File: src/rtl/fifo_wr_agent.sv
// Write-side FIFO traffic agent: emits NUM_BURSTS bursts of BURST_LEN sequential
// words starting at SEED, honouring wfull back-pressure and reporting stall statistics.
module fifo_wr_agent #(
  parameter int          DATA_WIDTH = 8,
  parameter int          BURST_LEN  = 4,
  parameter int          GAP_CYCLES = 3,
  parameter int          NUM_BURSTS = 2,
  parameter int unsigned SEED       = 8'h10
) (
  input  logic                  sys_wclk,
  input  logic                  sys_rst,
  input  logic                  start,
  input  logic                  wfull,
  output logic                  wen,
  output logic [DATA_WIDTH-1:0] wdata,
  output logic                  busy,
  output logic                  done,
  output logic [15:0]           words_sent,
  output logic [15:0]           stall_cycles
);

  typedef enum logic [1:0] {IDLE, BURST, GAP, DONE} state_t;

  localparam logic [DATA_WIDTH-1:0] SEED_W     = DATA_WIDTH'(SEED);
  localparam logic [15:0]           LAST_WORD  = 16'(BURST_LEN - 1);
  localparam logic [15:0]           LAST_BURST = 16'(NUM_BURSTS - 1);
  localparam logic [31:0]           LAST_GAP   = 32'(GAP_CYCLES - 1);

  state_t      state_reg;
  logic [15:0] word_cnt_reg;
  logic [15:0] burst_cnt_reg;
  logic [31:0] gap_cnt_reg;

  always_ff @(posedge sys_wclk or posedge sys_rst) begin
    if (sys_rst) begin
      state_reg     <= IDLE;
      word_cnt_reg  <= '0;
      burst_cnt_reg <= '0;
      gap_cnt_reg   <= '0;
      wen           <= 1'b0;
      wdata         <= '0;
      busy          <= 1'b0;
      done          <= 1'b0;
      words_sent    <= '0;
      stall_cycles  <= '0;
    end else begin
      case (state_reg)
        IDLE, DONE: begin
          if (start) begin
            state_reg     <= BURST;
            word_cnt_reg  <= '0;
            burst_cnt_reg <= '0;
            gap_cnt_reg   <= '0;
            wen           <= 1'b1;
            wdata         <= SEED_W;
            busy          <= 1'b1;
            done          <= 1'b0;
            words_sent    <= '0;
            stall_cycles  <= '0;
          end
        end
        BURST: begin
          if (wen && !wfull) begin
            words_sent <= words_sent + 16'd1;
            wdata      <= wdata + DATA_WIDTH'(1);
            if (word_cnt_reg == LAST_WORD) begin
              word_cnt_reg <= '0;
              wen          <= 1'b0;
              if (burst_cnt_reg == LAST_BURST) begin
                state_reg <= DONE;
                busy      <= 1'b0;
                done      <= 1'b1;
              end else begin
                burst_cnt_reg <= burst_cnt_reg + 16'd1;
                gap_cnt_reg   <= '0;
                state_reg     <= GAP;
              end
            end else begin
              word_cnt_reg <= word_cnt_reg + 16'd1;
            end
          end else if (wen && wfull) begin
            // Stall: hold the word on the bus; the counter sticks at its maximum.
            if (stall_cycles != 16'hFFFF)
              stall_cycles <= stall_cycles + 16'd1;
          end
        end
        GAP: begin
          if (gap_cnt_reg == LAST_GAP) begin
            gap_cnt_reg <= '0;
            wen         <= 1'b1;
            state_reg   <= BURST;
          end else begin
            gap_cnt_reg <= gap_cnt_reg + 32'd1;
          end
        end
        default: state_reg <= IDLE;
      endcase
    end
  end

endmodule

File: config.mk
export PLATFORM = ihp-sg13g2
export DESIGN_NAME = fifo_wr_agent
export DESIGN_NICKNAME = d
export VERILOG_FILES = /design/src/rtl/fifo_wr_agent.sv
export SDC_FILE = /design/constraint.sdc
export NUM_CORES = 1
export LEC_CHECK = 0
export BUFFER_PORTS_ARGS = -buffer_cell sg13g2_buf_2
export CAP_MARGIN = 20
export CORE_MARGIN = 35
export CORE_UTILIZATION = 25
export DETAILED_ROUTE_END_ITERATION = 8
export PLACE_DENSITY_LB_ADDON = 0.05
export SETUP_SLACK_MARGIN = 0.4
export SLEW_MARGIN = 20
export SYNTH_ARGS = -nofsm -noshare
export SYNTH_HDL_FRONTEND = slang
export SYNTH_SLANG_ARGS = --single-unit
File: constraint.sdc
create_clock -name sys_wclk -period 3.3 [get_ports sys_wclk]
set_input_delay 0.495 -clock sys_wclk [delete_from_list [all_inputs] [get_ports sys_wclk]]
set_output_delay 0.495 -clock sys_wclk [all_outputs]
set_load 0.1 [all_outputs]
Word level (Yosys, flattened, before mapping)
Index checks and enable logic that the tools add are counted.
{"block": "totals", "register_bits": 109, "output_inout_bits": 43, "word_cells": 87}
{"block": "op_classes", "addsub": 6, "n_eq_ne": 16, "muxes": 43, "reduce_logical": 12}
{"cell": "$mux W16", "n": 10}
{"cell": "$mux W32", "n": 5}
{"cell": "$pmux W16 S2", "n": 4}
{"cell": "$pmux W32 S3", "n": 1}
{"cell": "$add A16 B1 Y16 const B", "n": 4}
{"cell": "$add A32 B1 Y32 const B", "n": 1}
{"cell": "$eq A32 B2 Y1 const B", "n": 1}
{"cell": "$ne A2 B2 Y1 const B", "n": 9}
{"cell": "$eq A16 B1 Y1 const B", "n": 1}
{"cell": "$eq A16 B2 Y1 const B", "n": 1}
{"cell": "$mux W8", "n": 2}
{"cell": "$ne A16 B16 Y1 const B", "n": 1}
{"cell": "$pmux W8 S2", "n": 1}
{"cell": "$reduce_and A5 Y1", "n": 3}
{"cell": "$mux W1", "n": 12}
{"cell": "$add A8 B1 Y8 const B", "n": 1}
{"cell": "$mux W2", "n": 4}
{"cell": "$reduce_and A4 Y1", "n": 2}
{"cell": "$pmux W2 S3", "n": 1}
{"cell": "$eq A2 B2 Y1 const B", "n": 2}
{"cell": "$pmux W1 S2", "n": 2}
{"cell": "$pmux W1 S3", "n": 1}
{"cell": "$reduce_and A3 Y1", "n": 1}
{"cell": "$eq A2 B1 Y1 const B", "n": 1}
{"cell": "5 further kinds", "n": 6}

Longest topological paths before layout
{"block": "logic_depth", "ltp_word": 5, "mapped_depth": 10}

Least setup slack after synthesis
OpenSTA, ideal clock, no wires.
{"block": "synth_timing", "path_type": "flip-flop to flip-flop", "startpoint": "register stall_cycles[0]", "endpoint": "register stall_cycles[9]", "arrival_ns": 1.628, "required_ns": 3.162, "slack_ns": 1.533, "path_stages_with_launch": 10, "period_less_slack_ns": 1.767, "path_cell_list": "dfrbpq_1 > buf_8 > nand4_1 > nor4_2 > a21o_1 > buf_2 > nor2b_2 > buf_8 > o21ai_1 > o21ai_1"}
{"block": "synth_between", "elab_chain_cells": 5}
{"item": "start: declaration", "line_no": "19", "text": "output logic [15:0] stall_cycles"}
{"item": "start signal: assignment", "line_no": "84", "text": "stall_cycles <= stall_cycles + 16'd1;"}
{"item": "$add A16 B1 Y16", "line_no": "84"}
{"item": "$mux W16", "line_no": "83", "text": "if (stall_cycles != 16'hFFFF)"}
{"item": "$mux W16", "line_no": "81", "text": "end else if (wen && wfull) begin"}
{"item": "$mux W16", "line_no": "63", "text": "if (wen && !wfull) begin"}
{"item": "$pmux W16 S2", "line_no": "47", "text": "case (state_reg)"}
Several ways; a longest one is shown, not always the timed one. The select of a mux whose other input is x is not followed.
A chain may end at the register's enable or synchronous reset.

Worst setup path in the final report
{"block": "layout_timing", "startpoint": "register word_cnt_reg[0]", "endpoint": "register gap_cnt_reg[11]"}
{"block": "layout_between", "elab_chain_cells": 3}
{"item": "start: declaration", "line_no": "30", "text": "logic [15:0] word_cnt_reg;"}
{"item": "start signal: assignment", "line_no": "79", "text": "word_cnt_reg <= word_cnt_reg + 16'd1;"}
{"item": "$eq A16 B2 Y1", "line_no": "66", "text": "if (word_cnt_reg == LAST_WORD) begin"}
{"item": "$ne A2 B2 Y1 (no source line)"}
{"item": "$reduce_and A4 Y1 (no source line)"}
{"item": "end signal: assignment", "line_no": "93", "text": "gap_cnt_reg <= gap_cnt_reg + 32'd1;"}
{"item": "end: declaration", "line_no": "32", "text": "logic [31:0] gap_cnt_reg;"}
Every way passes these cells.

==> summary.md <==
| Metric | Value |
|---|---|
| Status | `finished with violations` |
| Failing checks | `fanout limit` |
| Final hold violations | `0` |
| Worst-Skew Late Latency | `around 0.3 ns` |
| Slew Viols, Final | `0` |
| Vias in the first global route | `between 5,000 and 6,000` |
| CP max-delay cell | `a221oi_1` |
| Post-CTS Resized | `0` |
| Clock skew | `approximately 0.0067 ns` |
| Area post-placement | `roughly 11,000 um^2` |
| Routed vias/inst | `about 6.6` |
| Initial core utilization | `0.255` |
| Nets | `between 700 and 800` |
| Layout Utilization | `0.281` |
| I/O pin cnt | `47` |
| Max Cap Viol | `0` |
| Max-fanout violation count | `1` |
| Unrepaired setup endpoints after global routing | `no` |
| Post-detail-place hpwl | `about 17,000 um` |
| Well-tap cell count | `0` |
| Register bit total from synthesis | `roughly 110` |
| Hold crit path type | `reg2reg` |
| Initial antenna violation count | `0` |
| Vias | `4,841` |
| Die Height | `between 200 and 300 um` |
| Yosys top cell by area | `dfrbpq_1` |
| Startpoint Class | `flop` |
| Peak VDD IR | `about 3.8 mV` |
| Total wire length | `22,900 um` |
| Reg-to-reg startpoint | `word_cnt_reg[0]` |
| Hold_sp | `word_cnt_reg[11]` |
| CTS buffer count | `17` |
| Die width | `278 um` |
| Count of buffers from port buffering | `between 40 and 50` |
| Maximum clock rate | `roughly 500 MHz` |
| Largest family of logic cells by synthesized area | `simple AND/OR/NAND/NOR gates` |
| CTS sink count | `109` |
| Wire per inst | `~31 um` |
| First-pass GRT wire length | `approximately 36,000 um` |
| TritonCTS clock tree | `done` |
| Max-slew headroom | `0.796` |
| Share of layout cells above drive strength 1 | `0.0989` |
| Fin area | `around 12,000 um^2` |
| Post-CTS setup buffers | `0` |
| R2r setup slk | `approximately 1.3 ns` |
| Clock-pin slew on the worst setup and hold paths | `0.03 ns` |
| Post-synthesis sequential area ratio | `0.495` |
| Top cells by area, synth | `dfrbpq_1 50%, xnor2_1 6.5%, nor2_1 6.0%, o21ai_1 4.7%, nor4_1 4.3%` |
| Critical R2R Capture | `gap_cnt_reg[11]` |
| Most frequent cells in the layout | `109 x dfrbpq_1, 89 x nor2_1, 56 x o21ai_1, 52 x buf_1` |
| Largest net degree at the start of global routing | `17` |
| Tot GR Track Use | `0.0398` |
| Complex-gate fraction of the synthesized area | `0.0848` |
| Dpl cells | `roughly 720` |
| Leakage | `1.94 uW` |
| Final weighted congestion in routability-driven placement | `roughly 0.5` |
| Final Critical Period | `a little over 2 ns` |
| Post-Layout Cell Count | `around 740` |
| Final setup viols | `0` |
| Power Dens Cells | `around 340 nW/um^2` |
| Mapped Nets | `around 670` |
| First-pass DRT Iterations | `4` |
| Worst Hold Depth | `2` |
| Row count | `54` |
| Die Area | `a little under 80,000 um^2` |
| WHS | `a little over 0.3 ns` |
| Yosys top cell area share | `0.495` |
| Largest register FFs | `32` |
| Worst reg2reg path depth | `9` |
| Setup tns final | `0 ns` |
| Share of the clock period used by the worst path | `0.614` |
| Core area | `around 42,000 um^2` |
| H-tree levels | `4` |
| Post-synthesis simple-gate area fraction | `0.274` |
| Arr. time, crit path | `2.21 ns` |
| Hold buffers post-CTS | `0` |
| Avg Inst Size Synth | `about 16 um^2` |
| Crit-path max cell delay | `~0.32 ns` |
| Maximum net fanout on the critical path | `8` |
| Root Buffer | `buf_8` |
| Iter 0 DRT Violations | `between 150 and 200` |
| CP Class | `reg2reg` |
| Req. time, crit path | `between 3 and 4 ns` |
| Crit path cell chain | `nand2_1 -> nor4_1 -> a221oi_1 -> buf_1 -> buf_2 -> buf_1 -> nor4_1 -> xnor2_1 -> nor2_1` |
| Post-route DRC | `0` |
| Antenna diode count | `0` |
| Post-synthesis mux area share | `0.00336` |
| Ys flop type | `dfrbpq_1` |
| Routed Antenna Nets | `0` |
| Hold EP | `word_cnt_reg[11]` |
| Slew @ Worst Pin | `just over 0.5 ns` |
| Mapped Cells | `approximately 670` |
| Layout area overhead | `10.3%` |
| CP Capture Type | `flop` |
| Max Root-Sink Buffers | `2` |
| Synth warn | `1` |
| Synth cell types | `34` |
| Xor and xnor area share after synthesis | `0.0848` |
| Mapped cell area | `10,800 um^2` |
| Grt ovf | `0` |
| Commonest non-fill, non-tap cell in the layout | `dfrbpq_1` |
## power by group
part / internal (uW) / switching, uW / total [uW]
Sequential: 1920 / 81.6 / 2010
Clock: 729 / 390 / 1120
Combinational: 217 / 656 / 873
## layout make-up
type                            count  area (um^2)
Clock buffer                       17          749
Inverter                           31          169
Sequential cell                   109         5340
Fill cell                        2901        30400
Multi-Input combinational cell    479         4820
Clock inverter                      3         16.3
Timing Repair Buffer               99          804
## routing by layer
layer | wire length [um] | GRT usage | share of wire | vias up
Metal3 | 10900 | 0.0691 | 0.48 | 25
Metal4 | 81 | 0 | 0.0035 | 0
Metal2 | 11800 | 0.0919 | 0.52 | 2284
Metal5 | 0 | 0 | 0 | -
Metal1 | - | - | - | 2532
## worst max path at each step
| stage | slack (ns) | cells after the start | from | end |
|---|---|---|---|---|
| 2_1_floorplan | 0.73 | 1 | sys_rst | burst_cnt_reg[0] |
| 3_3_place_gp | 1.19 | 10 | wfull | gap_cnt_reg[12] |
| 3_5_place_dp | 1.17 | 10 | wfull | gap_cnt_reg[11] |
| 4_1_cts | 1.21 | 7 | word_cnt_reg[0] | gap_cnt_reg[10] |
| 5_1_grt | 1.05 | 7 | word_cnt_reg[0] | gap_cnt_reg[11] |
| 6_report | 1.27 | 9 | word_cnt_reg[0] | gap_cnt_reg[11] |
## cell families after synthesis
family / Yosys count
and+or+nand+nor: 319
DFF: 109
AOI/OAI and AO/OA: 95
buffers and inverters: 79
xor gates and xnor gates: 63
muxes: 2
## stage by stage
stage	setup slack, ns	total power (uW)
floorplan	0.725	2670
global placement	1.19	2920
detailed placement	1.17	2920
CTS	1.21	4060
global route	1.05	4200
finish	1.27	4000
## worst max-delay path: cells and delay by family (launching register included)
kind                      cells  cell delay, ns
AOI/OAI and AO/OA             1            0.32
xor gates and xnor gates      1            0.13
buffers and inverters         3            0.50
DFF                           1            0.21
and+or+nand+nor               4            0.73
## synth_stat cells, types with 4 or more instances
cell type / number
dfrbpq_1: 109
nor2_1: 89
o21ai_1: 56
nand2_1: 48
xnor2_1: 48
nor4_1: 43
inv_1: 31
nand3_1: 31
buf_1: 28
nand4_1: 26
a21oi_1: 24
nor3_1: 23
buf_2: 15
xor2_1: 15
a21o_1: 10
and4_1: 9
nand3b_1: 9
nand2b_1: 8
and2_1: 6
nor2b_1: 6
and3_1: 5
buf_8: 5
or2_1: 4
No activity file was read; power rests on OpenSTA's default activity.
